===== config.mk =====
export PLATFORM = asap7
export DESIGN_NAME = fetch_queue_flat
export DESIGN_NICKNAME = d
export VERILOG_FILES = /design/src/rtl/fetch_queue_pkg.sv /design/src/rtl/fetch_queue_if.sv /design/src/rtl/fetch_queue.sv /design/src/flat_wrapper.sv
export SDC_FILE = /design/constraint.sdc
export NUM_CORES = 1
export LEC_CHECK = 0
export ABC_AREA = 1
export BUFFER_PORTS_ARGS = -buffer_cell BUFx2_ASAP7_75t_R
export CAP_MARGIN = 20
export CELL_PAD_IN_SITES_DETAIL_PLACEMENT = 2
export CELL_PAD_IN_SITES_GLOBAL_PLACEMENT = 2
export CORE_ASPECT_RATIO = 1.1
export CORE_MARGIN = 0.5
export CORE_UTILIZATION = 41
export CORNER = TC
export DETAILED_ROUTE_END_ITERATION = 12
export PLACE_DENSITY = 0.89
export SLEW_MARGIN = 40
export SYNTH_ARGS = -nofsm -noshare
export SYNTH_HDL_FRONTEND = slang
export SYNTH_SLANG_ARGS = --single-unit

===== constraint.sdc =====
# times in ps, capacitances in fF
create_clock -name clock -period 1440 [get_ports clock]
set_input_delay 288 -clock clock [delete_from_list [all_inputs] [get_ports clock]]
set_output_delay 288 -clock clock [all_outputs]
set_load 1 [all_outputs]

===== src/rtl/fetch_queue_pkg.sv =====
// Shared constants and types for the fetch-to-decode instruction queue.
// Entry layout is {pc, inst}; NOP_INST is what decode sees when the queue is empty.
package fetch_queue_pkg;

  localparam int PC_W    = 64;
  localparam int INST_W  = 32;
  localparam int ENTRY_W = PC_W + INST_W;

  localparam logic [INST_W-1:0] NOP_INST = 32'h0000_0013;

  typedef struct packed {
    logic [PC_W-1:0]   pc;
    logic [INST_W-1:0] inst;
  } fq_entry_t;

  // RVC encodings use every low-bit pattern except 2'b11.
  function automatic logic is_rvc(input logic [INST_W-1:0] inst);
    return inst[1:0] != 2'b11;
  endfunction

  function automatic bit is_pow2_ge2(input int n);
    return (n >= 2) && ((n & (n - 1)) == 0);
  endfunction

endpackage


===== src/rtl/fetch_queue_if.sv =====
// Handshake bundle between fetch (master) and the queue (slave); decode-side
// signals ride in the same bundle so one instance wires the whole block.
interface fetch_queue_if
  import fetch_queue_pkg::*;
#(
  parameter int DEPTH = 4
);
  localparam int CW = $clog2(DEPTH) + 1;

  // Valid/ready: a transfer happens on a rising clock edge exactly when valid
  // and ready are both high; valid never waits on ready, and ready here depends
  // only on registered state.
  logic              flush_i;
  logic              enq_valid_i;
  logic [PC_W-1:0]   enq_pc_i;
  logic [INST_W-1:0] enq_inst_i;
  logic              enq_ready_o;
  logic              deq_valid_o;
  logic [PC_W-1:0]   deq_pc_o;
  logic [INST_W-1:0] deq_inst_o;
  logic              deq_ready_i;
  logic              is_compressed_o;
  logic [CW-1:0]     count_o;

  modport master (
    output flush_i, enq_valid_i, enq_pc_i, enq_inst_i, deq_ready_i,
    input  enq_ready_o, deq_valid_o, deq_pc_o, deq_inst_o, is_compressed_o, count_o
  );

  modport slave (
    input  flush_i, enq_valid_i, enq_pc_i, enq_inst_i, deq_ready_i,
    output enq_ready_o, deq_valid_o, deq_pc_o, deq_inst_o, is_compressed_o, count_o
  );

endinterface


===== src/rtl/fetch_queue.sv =====
// Instruction queue between fetch and decode: circular buffer of {pc, inst}
// with one-cycle flush on branch redirect and RVC flag for the head entry.
module fetch_queue
  import fetch_queue_pkg::*;
#(
  parameter int DEPTH = 4
) (
  input logic         clock,
  input logic         reset,
  fetch_queue_if.slave q
);

  localparam int AW = $clog2(DEPTH);
  localparam int CW = AW + 1;
  localparam logic [CW-1:0] FULL_COUNT = CW'(DEPTH);

  if (!is_pow2_ge2(DEPTH)) begin : g_bad_depth
    $error("fetch_queue: DEPTH must be a power of two and at least 2");
  end

  fq_entry_t     storage [DEPTH];
  logic [AW-1:0] rd_ptr;
  logic [AW-1:0] wr_ptr;
  logic [CW-1:0] count;

  logic enq_ready;
  logic deq_valid;
  logic enq_fire;
  logic deq_fire;

  // Ready looks only at count, so a full queue refuses even while draining.
  assign enq_ready = (count != FULL_COUNT);
  assign deq_valid = (count != '0);
  assign enq_fire  = q.enq_valid_i && enq_ready;
  assign deq_fire  = deq_valid && q.deq_ready_i;

  always_ff @(posedge clock or posedge reset) begin
    if (reset) begin
      rd_ptr <= '0;
      wr_ptr <= '0;
      count  <= '0;
      for (int i = 0; i < DEPTH; i++) begin
        storage[i] <= '0;
      end
    end else if (q.flush_i) begin
      rd_ptr <= '0;
      wr_ptr <= '0;
      count  <= '0;
    end else begin
      if (enq_fire) begin
        storage[wr_ptr] <= '{pc: q.enq_pc_i, inst: q.enq_inst_i};
        wr_ptr          <= wr_ptr + 1'b1;
      end
      if (deq_fire) begin
        rd_ptr <= rd_ptr + 1'b1;
      end
      case ({enq_fire, deq_fire})
        2'b10:   count <= count + 1'b1;
        2'b01:   count <= count - 1'b1;
        default: count <= count;
      endcase
    end
  end

  fq_entry_t head;
  assign head = storage[rd_ptr];

  always_comb begin
    q.deq_pc_o        = '0;
    q.deq_inst_o      = NOP_INST;
    q.is_compressed_o = 1'b0;
    if (deq_valid) begin
      q.deq_pc_o        = head.pc;
      q.deq_inst_o      = head.inst;
      q.is_compressed_o = is_rvc(head.inst);
    end
  end

  assign q.enq_ready_o = enq_ready;
  assign q.deq_valid_o = deq_valid;
  assign q.count_o     = count;

endmodule


===== src/flat_wrapper.sv =====
// flat-port wrapper written by rule: the top's interface ports become plain ports
module fetch_queue_flat import fetch_queue_pkg::*;
#(
  parameter int DEPTH = 4
)
  (clock, reset, q_flush_i, q_enq_valid_i, q_enq_pc_i, q_enq_inst_i, q_deq_ready_i, q_enq_ready_o, q_deq_valid_o, q_deq_pc_o, q_deq_inst_o, q_is_compressed_o, q_count_o);
  fetch_queue_if #(.DEPTH(DEPTH)) q_i ();
  input logic clock;
  input logic reset;
  input wire logic [$bits(q_i.flush_i)-1:0] q_flush_i;
  input wire logic [$bits(q_i.enq_valid_i)-1:0] q_enq_valid_i;
  input wire logic [$bits(q_i.enq_pc_i)-1:0] q_enq_pc_i;
  input wire logic [$bits(q_i.enq_inst_i)-1:0] q_enq_inst_i;
  input wire logic [$bits(q_i.deq_ready_i)-1:0] q_deq_ready_i;
  output wire logic [$bits(q_i.enq_ready_o)-1:0] q_enq_ready_o;
  output wire logic [$bits(q_i.deq_valid_o)-1:0] q_deq_valid_o;
  output wire logic [$bits(q_i.deq_pc_o)-1:0] q_deq_pc_o;
  output wire logic [$bits(q_i.deq_inst_o)-1:0] q_deq_inst_o;
  output wire logic [$bits(q_i.is_compressed_o)-1:0] q_is_compressed_o;
  output wire logic [$bits(q_i.count_o)-1:0] q_count_o;
  assign q_i.flush_i = q_flush_i;
  assign q_i.enq_valid_i = q_enq_valid_i;
  assign q_i.enq_pc_i = q_enq_pc_i;
  assign q_i.enq_inst_i = q_enq_inst_i;
  assign q_i.deq_ready_i = q_deq_ready_i;
  assign q_enq_ready_o = q_i.enq_ready_o;
  assign q_deq_valid_o = q_i.deq_valid_o;
  assign q_deq_pc_o = q_i.deq_pc_o;
  assign q_deq_inst_o = q_i.deq_inst_o;
  assign q_is_compressed_o = q_i.is_compressed_o;
  assign q_count_o = q_i.count_o;
  fetch_queue #(.DEPTH(DEPTH)) u_core (.clock(clock), .reset(reset), .q(q_i));
endmodule

==> results of run 1 <==
[cell usage in the layout, fill, tap and decap left out, types with 36 or more instances in the layout]
master       instances
NAND2x1            202
OA21x2             199
INVx1              298
BUFx16f             36
BUFx2              207
OAI21x1            392
DFFASRHQNx1        391
AOI21x1             96
AO21x1             380
TIEHIx1            391
[sequential cells by signal (all words and copies together) (netlist names)]
register          flops
u_core.q.count_o      3
u_core.rd_ptr         2
u_core.storage      384
u_core.wr_ptr         2
[through the flow]
| step | util, % | power [mW] | hold slack (ps) | setup slack, ps |
|---|---|---|---|---|
| 3_5_place_dp | 46.5 | 1.02 | 58.3 | 680 |
| 6_report | 48.4 | 1.26 | 58.1 | 557 |
| 2_1_floorplan | - | 0.887 | 55.1 | 63.9 |
| 5_1_grt | 48.4 | 1.31 | 58.9 | 533 |
| 3_3_place_gp | 45.4 | 0.994 | 56.5 | 695 |
| 4_1_cts | 47.7 | 1.26 | 57.5 | 576 |
[metal layers]
layer / vias up / GRT usage [%]
M7: - / 0
M6: 0 / 0
M5: 0 / 1.57
M4: 161 / 1.83
M3: 1257 / 26.7
M2: 13100 / 27.7
M1: 7720 / -
[layout make-up]
cell class,count,area share [%]
sequential,391,41.6
multi-input combinational,1290,36.6
timing repair buffer,269,8.63
tie,391,4.80
inverter,304,3.80
clock buffer,35,2.42
tap,263,2.15
clock inverter,4,0.0859
[power by group]
group	switching, mW	total, mW	leakage (nW)	internal (mW)
clock network	0.115	0.239	13.5	0.125
logic	0.291	0.541	169	0.249
registers	0.0643	0.482	68.1	0.417
total	0.470	1.26	251	0.791
[logic make-up (layout without fill, tap and decap cells)]
group / Yosys count / in the layout / share of synthesized area, %
AO/OA/AOI/OAI: 1068 / 1068 / 36.2
buffers and inverters: 480 / 612 / 8.73
flip-flops: 391 / 391 / 48.6
other: 1 / 391 / 0.0143
AND/OR/NAND/NOR: 222 / 222 / 6.45
[worst min path at each step]
stage                          start          endpoint  slack (ps)  depth (start not counted)
detailed placement  u_core.wr_ptr[1]  u_core.wr_ptr[1]          58                          1
global route        u_core.wr_ptr[1]  u_core.wr_ptr[1]          59                          1
global placement    u_core.wr_ptr[1]  u_core.wr_ptr[1]          56                          1
CTS                 u_core.wr_ptr[1]  u_core.wr_ptr[1]          58                          1
finish              u_core.wr_ptr[1]  u_core.wr_ptr[1]          58                          1
floorplan           u_core.wr_ptr[1]  u_core.wr_ptr[1]          55                          1
==> key figures, run 1 <==
Worst setup path
  – CP startpoint: u_core.rd_ptr[0]
  – Top delay family on crit path: buffers and inverters
  – Worst reg2reg startpoint: u_core.wr_ptr[0]
  – Critical Path End Type: output pin
  – CP endpoint: q_deq_inst_o[14]
  – CP max-delay cell: BUFx3
  – Type of origin of the critical path: flip-flop
  – Crit-path max FO: 63
  – Reg2reg end: u_core.storage[313]
  – CP Class: reg -> out
  – Critical path arrival: 595 ps
  – Levels on crit path: 9
  – Critical-path cell list: BUFx3 > INVx4 > BUFx8 > BUFx24 > BUFx24 > AO21x1 > AO21x1 > AOI21x1 > BUFx2
  – Critical Path RT: 1152 ps
  – Reg2reg path depth: 10
  – R2R setup slack: 907 ps
  – Crit path buffers/inverters: 6
  – Max incr delay on CP: 78 ps

Drt
  – Max layer used: M5
  – M4 WL: 692 um
  – Post-route ant nets: 0
  – DRT Pass-1 Iters: 4
  – WL M2: 2980 um
  – DRC: 0
  – Drt first-iter violations: 375
  – DR WL/cell: 2.74 um
  – Final wirelength: 8080 um
  – WL M3: 4250 um
  – Via count: 22300
  – Vias per std cell: 7.56

Logic synthesis
  – Seq/Total Area, Yosys: 48.6%
  – Synth top area share: 48.6%
  – Top_reg_cell synth: DFFASRHQNx1
  – Distinct cell type count after synthesis: 22
  – Seq cells post-synth: 391
  – Top cells by count, synth: OAI21x1, DFFASRHQNx1, AO21x1
  – Count leader, synth: OAI21x1
  – Async SR Flop Fraction: 100%
  – Synthesized area per cell: 0.141 um2
  – Yosys synthesis warning count: 1
  – Synth Instances: 2162
  – Largest area contributor in the netlist: DFFASRHQNx1
  – Synth top area cells: DFFASRHQNx1, OAI21x1, AO21x1
  – Mapped Area: 305 um2

Floorplan
  – Die height: 29.6 um
  – DIE AREA: 800 um2
  – Die X: 27.0 um
  – # IOs: 203
  – Core ar.: 736 um2
  – Cell Rows: 105
  – Starting Density: 41.4%

STA
  – Setup Total Neg Slack: 0 ps
  – Max Slew Vio Count: 0
  – Min Clock Period, post-route: 883 ps
  – Max transition margin: 37.5%
  – Fmax: 1.13 GHz
  – # setup viols final: 0
  – Unrepaired setup endpoints after global routing: false
  – Final Hold Fails: 0
  – Clock skew: 9.32 ps
  – Worst-Margin Slew: 200 ps
  – Part of the cycle the worst path needs: 61.3%

Run
  – Count of maximum capacitance violations: 0

Min path
  – Worst hold-check path type: reg -> reg

Cells and area
  – # nets final: 2771
  – Share of cells above drive strength 1: 19.3%
  – Antenna cell count: 0
  – FILL cells: 4664
  – Storage cell area: 148 um2
  – Area growth syn-to-layout: 16.8%
  – Post-route cell area: 356 um2
  – Final cell count without fillers: 2947
  – Area of the multi-input gates: 130 um2

Placed design
  – Number of I/O port buffers: 202
  – Post-DP HPWL: 5040 um
  – DP Cell Count: 2892
  – Final GP Congestion: 0.542
  – Post-DP Area: 342 um2

Clocking
  – CTS resizes: 0
  – Htree depth: 1
  – Hold-fix buffers, CTS: 0
  – Worst skew pair latency: 95 ps
  – CTS max path bufs: 3
  – Clock sinks: 391
  – Post-CTS Setup Bufs: 0
  – Num CTS Buffers: 23
  – CTS tree: built
  – Clock transition at path regs: 17 ps
  – Root Driver: BUFx8

Global routing
  – First-pass GRT wire length: 12200 um
  – Largest net degree at the start of global routing: 114
  – GRT Util Overall: 11.9%
  – Vias in the first global route: 22100
  – GRT overflow: 0

Outcome
  – Status: finished, final reports clean

Power
  – Pleak: 251 nW
  – Pwr per Cell Area: 3540 mW/mm2
  – Max IR drop VDD: 0.00127 V
Power figures use the tool's default switching activity.
==> inputs of run 2 (changes only) <==
- clock period: 1440 -> 885 ps (I/O delays scaled with it)
==> run 2 against run 1 <==
Routed wire length fell by 3.2%. Clock skew rose by 0.28 ps. Count of clock-buffer cells in the layout shrank 2. Largest power group unchanged. Critical path depth decreased by 1. Utilization decreased by 0.19 points. Critical path type unchanged.
==> key figures, run 2 (synthesis results as in run 1) <==
Drt
  – Drt first-iter violations: 334 (was 375)
  – Via count: 21900 (was 22300)
  – WL M3: 4160 um (was 4250 um)
  – M4 WL: 580 um (was 692 um)
  – DRC: 0 (unchanged)
  – Vias per std cell: 7.43 (was 7.56)
  – WL M2: 2960 um (was 2980 um)
  – DR WL/cell: 2.66 um (was 2.74 um)
  – Final wirelength: 7830 um (was 8080 um)
  – DRT Pass-1 Iters: 4 (unchanged)
  – Post-route ant nets: 0 (unchanged)

STA
  – Unrepaired setup endpoints after global routing: false (unchanged)
  – Max Slew Vio Count: 0 (unchanged)
  – Part of the cycle the worst path needs: 72.5%
  – # setup viols final: 0 (unchanged)
  – Worst-Margin Slew: 185 ps (was 200 ps)
  – Min Clock Period, post-route: 642 ps
  – Clock skew: 9.60 ps (was 9.32 ps)
  – Worst hold slack: 58.2 ps (was 58.1 ps)
  – Final Hold Fails: 0 (unchanged)
  – Max transition margin: 42.1% (was 37.5%)
  – Fmax: 1.56 GHz
  – Setup Total Neg Slack: 0 ps (unchanged)

Worst setup path
  – Critical path arrival: 465 ps (was 595 ps)
  – Worst reg2reg startpoint: u_core.q.count_o[0] (was u_core.wr_ptr[0])
  – Reg2reg end: u_core.storage[105] (was u_core.storage[313])
  – Reg2reg path depth: 9 (was 10)
  – Critical Path RT: 708 ps (was 1152 ps)
  – R2R setup slack: 346 ps (was 907 ps)
  – Critical Path End Type: output pin (unchanged)
  – CP Class: reg -> out (unchanged)
  – Type of origin of the critical path: flip-flop (unchanged)
  – Crit-path max FO: 53 (was 63)

Placed design
  – Post-DP HPWL: 5070 um (was 5040 um)
  – Final GP Congestion: 0.541 (was 0.542)
  – Number of I/O port buffers: 202 (unchanged)
  – Post-DP Area: 343 um2 (was 342 um2)

Min path
  – Min-delay src: u_core.wr_ptr[1] (unchanged)
  – WHS Path Cells: 1 (unchanged)
  – Endpoint, Worst Hold: u_core.wr_ptr[1] (unchanged)
  – Worst hold-check path type: reg -> reg (unchanged)

Cells and area
  – Area growth syn-to-layout: 16.3% (was 16.8%)
  – # nets final: 2766 (was 2771)
  – Most frequent cells in the layout: OAI21x1, DFFASRHQNx1, TIEHIx1 (unchanged)
  – Max reg flops: 384 (unchanged)
  – Antenna cell count: 0 (unchanged)
  – Util after Layout: 48.2% (was 48.4%)
  – FILL cells: 4610 (was 4664)
  – Share of cells above drive strength 1: 19.2% (was 19.3%)
  – Biggest register: u_core.storage (unchanged)
  – Commonest non-fill, non-tap cell in the layout: OAI21x1 (unchanged)
  – Post-route cell area: 355 um2 (was 356 um2)

Floorplan
  – Core ar.: 736 um2 (unchanged)
  – Die X: 27.0 um (unchanged)
  – DIE AREA: 800 um2 (unchanged)
  – # IOs: 203 (unchanged)
  – Cell Rows: 105 (unchanged)
  – Starting Density: 41.4% (unchanged)
  – Die height: 29.6 um (unchanged)

Clocking
  – Worst skew pair latency: 95 ps (about the same)
  – Num CTS Buffers: 23 (unchanged)
  – CTS max path bufs: 3 (unchanged)
  – CTS tree: built (unchanged)
  – Hold-fix buffers, CTS: 0 (unchanged)
  – Clock sinks: 391 (unchanged)
  – CTS resizes: 0 (unchanged)
  – Htree depth: 1 (unchanged)
  – Clock transition at path regs: 18 ps (was 17 ps)
  – Root Driver: BUFx8 (unchanged)
  – Post-CTS Setup Bufs: 0 (unchanged)

Global routing
  – Largest net degree at the start of global routing: 125 (was 114)
  – GRT overflow: 0 (unchanged)
  – Vias in the first global route: 21400 (was 22100)
  – First-pass GRT wire length: 12000 um (was 12200 um)
  – GRT Util Overall: 11.6% (was 11.9%)

Power
  – Net Sw Frac: 37.2% (was 37.3%)
  – Pwr per Cell Area: 5760 mW/mm2 (was 3540 mW/mm2)
  – Clock network power share: 19.2% (was 19.0%)
  – Sequential share of power: 38.2% (about the same)
  – Max IR drop VDD: 0.00222 V (was 0.00127 V)
  – Pleak: 248 nW (was 251 nW)
  – Total internal power: 1.28 mW (was 0.791 mW)
  – NetSw: 0.761 mW (was 0.470 mW)
  – Comb power frac: 42.6% (was 42.9%)

Outcome
  – Status: finished, final reports clean (unchanged)

Run
  – Count of maximum capacitance violations: 0 (unchanged)
==> run 2: cell types whose count changed in the layout (fill, tap and decap cells not counted), sizes merged <==
cell,before,now
CKINVDC,0,1
BUF,304,297
INV,308,310
==> run 2: final cells by class <==
cell class	count	area, um2	area share, %
clock buffer	33	8.37	2.36
timing repair buffer	264	28.9	8.15
sequential	391	148	41.7
tie	391	17.1	4.82
clock inverter	7	0.919	0.259
inverter	304	13.6	3.82
tap	263	7.67	2.16
multi-input combinational	1290	130	36.7
==> run 2: worst max path at each step <==
stage | startpoint | end | depth (start not counted)
global route | u_core.rd_ptr[0] | q_deq_inst_o[7] | 8
CTS | u_core.q.count_o[0] | q_deq_inst_o[27] | 5
floorplan | reset | u_core.q.count_o[0] | 1
finish | u_core.rd_ptr[0] | q_deq_pc_o[2] | 8
detailed placement | q_enq_valid_i | u_core.storage[181] | 9
global placement | q_enq_valid_i | u_core.storage[182] | 9
==> run 2: power groups by stage <==
stage / Sequential [mW] / Combinational (mW) / Clock (mW)
6_report: 0.782 / 0.871 / 0.393
2_1_floorplan: 0.780 / 0.657 / 0
4_1_cts: 0.782 / 0.868 / 0.397
3_3_place_gp: 0.786 / 0.823 / 0
5_1_grt: 0.791 / 0.919 / 0.411
3_5_place_dp: 0.793 / 0.864 / 0
==> run 2: metal layers <==
layer / GRT usage (%) / part of all wire, %
M2: 27.6 / 38
M5: 1.25 / 1.6
M6: 0 / 0
M4: 1.59 / 7.4
M3: 25.8 / 53
M7: 0 / 0
==> run 2: critical path, cell delays in order, from the launching register on <==
cell and delay, ps:
DFFASRHQNx1 76, BUFx3 52, BUFx6f 39, BUFx24 33, BUFx24 40, AO21x1 35
AO21x1 25, AOI21x1 14, BUFx2 27
==> run 2: stage by stage <==
| stage | cells | setup slack [ps] | total power [mW] |
|---|---|---|---|
| global route | 2943 | 225 | 2.12 |
| global placement | 2868 | 270 | 1.61 |
| finish | 2943 | 243 | 2.05 |
| detailed placement | 2893 | 264 | 1.66 |
| CTS | 2933 | 225 | 2.05 |
| floorplan | 2552 | 172 | 1.44 |
==> inputs of run 3 (changes only) <==
- CORE_UTILIZATION: 41 -> 37
- PLACE_DENSITY: 0.89 -> 0.85
- clock period: 885 -> 560 ps (I/O delays scaled with it)
==> run 3 against run 2 <==
Worst setup slack worse by 220 ps. Sequential power grew 59%. Design area is 0.41% lower. Power up 58%. Clock skew fell by 2.6 ps. Combinational power is 55% higher. Hold slack worse by 29 ps. Utilization shrank 5.0 points. Count of clock-buffer cells in the layout increased by 3. Global-route usage decreased by 0.98 points. Register-to-register slack lost 230 ps.
==> key figures, run 3 (synthesis results as in run 1) <==
Outcome
  – Status: finished, final reports clean (unchanged)

Worst setup path
  – Top delay family on crit path: buffers and inverters (unchanged)
  – Reg2reg path depth: 8 (was 9)
  – Reg2reg end: u_core.storage[9] (was u_core.storage[105])
  – Crit-path max FO: 85 (was 53)
  – Critical-path cell list: BUFx10 > BUFx24 > BUFx24 > AO21x1 > AO21x1 > AOI21x1 > BUFx2 (was BUFx3 > BUFx6f > BUFx24 > BUFx24 > AO21x1 > AO21x1 > AOI21x1 > BUFx2)
  – Critical path arrival: 421 ps (was 465 ps)
  – CP Class: reg -> out (unchanged)
  – Critical Path End Type: output pin (unchanged)
  – Crit path buffers/inverters: 4 (was 5)
  – Type of origin of the critical path: flip-flop (unchanged)
  – CP max-delay cell: DFFASRHQNx1 (unchanged)
  – R2R setup slack: 118 ps (was 346 ps)
  – Critical Path RT: 448 ps (was 708 ps)
  – Max incr delay on CP: 76 ps (about the same)
  – Worst reg2reg startpoint: u_core.q.count_o[0] (unchanged)

Floorplan
  – Die X: 28.4 um (was 27.0 um)
  – Core ar.: 819 um2 (was 736 um2)
  – DIE AREA: 883 um2 (was 800 um2)
  – Starting Density: 37.3% (was 41.4%)
  – Die height: 31.1 um (was 29.6 um)
  – Cell Rows: 111 (was 105)
  – # IOs: 203 (unchanged)

STA
  – Unrepaired setup endpoints after global routing: false (unchanged)
  – Min Clock Period, post-route: 533 ps
  – Max transition margin: 40.4% (was 42.1%)
  – Max Slew Vio Count: 0 (unchanged)
  – Worst-Margin Slew: 191 ps (was 185 ps)
  – Clock skew: 6.99 ps (was 9.60 ps)
  – Post-route worst setup slack: 26.6 ps (was 243 ps)
  – # setup viols final: 0 (unchanged)
  – Final Hold Fails: 0 (unchanged)
  – Fmax: 1.87 GHz
  – Setup Total Neg Slack: 0 ps (unchanged)
  – Part of the cycle the worst path needs: 95.2%

Global routing
  – Vias in the first global route: 21500 (was 21400)
  – GRT Util Overall: 10.6% (was 11.6%)
  – First-pass GRT wire length: 12100 um (was 12000 um)
  – GRT overflow: 0 (unchanged)
  – Largest net degree at the start of global routing: 193 (was 125)

Drt
  – Final wirelength: 7840 um (was 7830 um)
  – DRT Pass-1 Iters: 4 (unchanged)
  – DR WL/cell: 2.66 um (about the same)
  – Vias per std cell: 7.38 (was 7.43)
  – Via count: 21800 (was 21900)
  – DRC: 0 (unchanged)
  – Post-route ant nets: 0 (unchanged)
  – Drt first-iter violations: 337 (was 334)

Power
  – Pwr per Cell Area: 9120 mW/mm2 (was 5760 mW/mm2)
  – Pleak: 244 nW (was 248 nW)
  – Clock network power share: 19.9% (was 19.2%)
  – Sequential share of power: 38.3% (was 38.2%)
  – Max IR drop VDD: 0.00369 V (was 0.00222 V)
  – NetSw: 1.18 mW (was 0.761 mW)
  – Net Sw Frac: 36.7% (was 37.2%)
  – Comb power frac: 41.7% (was 42.6%)
  – Total internal power: 2.04 mW (was 1.28 mW)

Clocking
  – CTS max path bufs: 3 (unchanged)
  – Worst skew pair latency: 94 ps (was 95 ps)
  – Root Driver: BUFx8 (unchanged)
  – Hold-fix buffers, CTS: 0 (unchanged)
  – CTS tree: built (unchanged)
  – Clock transition at path regs: 19 ps (was 18 ps)
  – Clock sinks: 391 (unchanged)
  – Post-CTS Setup Bufs: 0 (unchanged)
  – Num CTS Buffers: 23 (unchanged)
  – Htree depth: 1 (unchanged)

Cells and area
  – Share of cells above drive strength 1: 18.9% (was 19.2%)
  – Biggest register: u_core.storage (unchanged)
  – Max reg flops: 384 (unchanged)
  – Most frequent cells in the layout: OAI21x1, DFFASRHQNx1, TIEHIx1 (unchanged)
  – Commonest non-fill, non-tap cell in the layout: OAI21x1 (unchanged)
  – Final cell count without fillers: 2949 (was 2943)
  – Antenna cell count: 0 (unchanged)
  – # nets final: 2759 (was 2766)
  – Area growth syn-to-layout: 15.9% (was 16.3%)

Placed design
  – DP Cell Count: 2900 (was 2893)
  – Number of I/O port buffers: 202 (unchanged)
  – Final GP Congestion: 0.533 (was 0.541)
  – Worst slack at placement: 150 ps (was 264 ps)
  – Post-DP HPWL: 4980 um (was 5070 um)

Min path
  – Worst hold-check path type: in -> async (was reg -> reg)

Run
  – Count of maximum capacitance violations: 0 (unchanged)
## run 3: final cells by class
cell class / instances / area [um2]
Sequential cell: 391 / 148
Clock inverter: 2 / 0.248
Multi-Input combinational cell: 1290 / 130
Inverter: 304 / 13.6
Tap cell: 278 / 8.11
Fill cell: 4902 / 465
Clock buffer: 36 / 9.24
Tie cell: 391 / 17.1
Timing Repair Buffer: 257 / 26.8
## run 3: power by group through the flow
stage / Clock (mW) / Combinational, mW / Sequential (mW)
after global placement: 0 / 1.30 / 1.24
after detailed placement: 0 / 1.33 / 1.25
after CTS: 0.651 / 1.34 / 1.24
final: 0.643 / 1.35 / 1.24
after floorplan: 0 / 1.04 / 1.23
after global routing: 0.675 / 1.42 / 1.25
## run 3: worst max-delay path by stage
stage                                start                   to  slack, ps  cells after the start
after floorplan                      reset  u_core.q.count_o[0]         95                      1
after global placement           q_flush_i  u_core.storage[302]        157                      6
after detailed placement         q_flush_i  u_core.storage[305]        150                      6
after CTS                 u_core.rd_ptr[1]    q_is_compressed_o         48                      6
after global routing      u_core.rd_ptr[0]        q_deq_pc_o[5]          3                      7
final                     u_core.rd_ptr[0]        q_deq_pc_o[1]         27                      7
## run 3: stage by stage
step	area (um2)	utilization [%]	hold slack, ps	total power [mW]
floorplan	322	-	55.1	2.27
global placement	338	41.3	56.7	2.54
detailed placement	339	41.4	59.4	2.59
CTS	349	42.6	31.1	3.23
global route	354	43.2	25.8	3.35
finish	354	43.2	29.5	3.22
## run 3: timing repair
action / in CTS / in global routing
endpoints found under the setup margin: 0 / 43
hold endpoints to repair: 0 / 0
resized for setup: 0 / 0
## run 3: layer usage
layer | global-route usage (%) | wire [um] | up-vias
M7 | 0 | 0 | -
M6 | 0 | 0 | 0
M5 | 1.43 | 145 | 0
M4 | 1.48 | 583 | 160
M3 | 23.5 | 4130 | 1095
M2 | 25.1 | 2980 | 12800
M1 | - | - | 7695
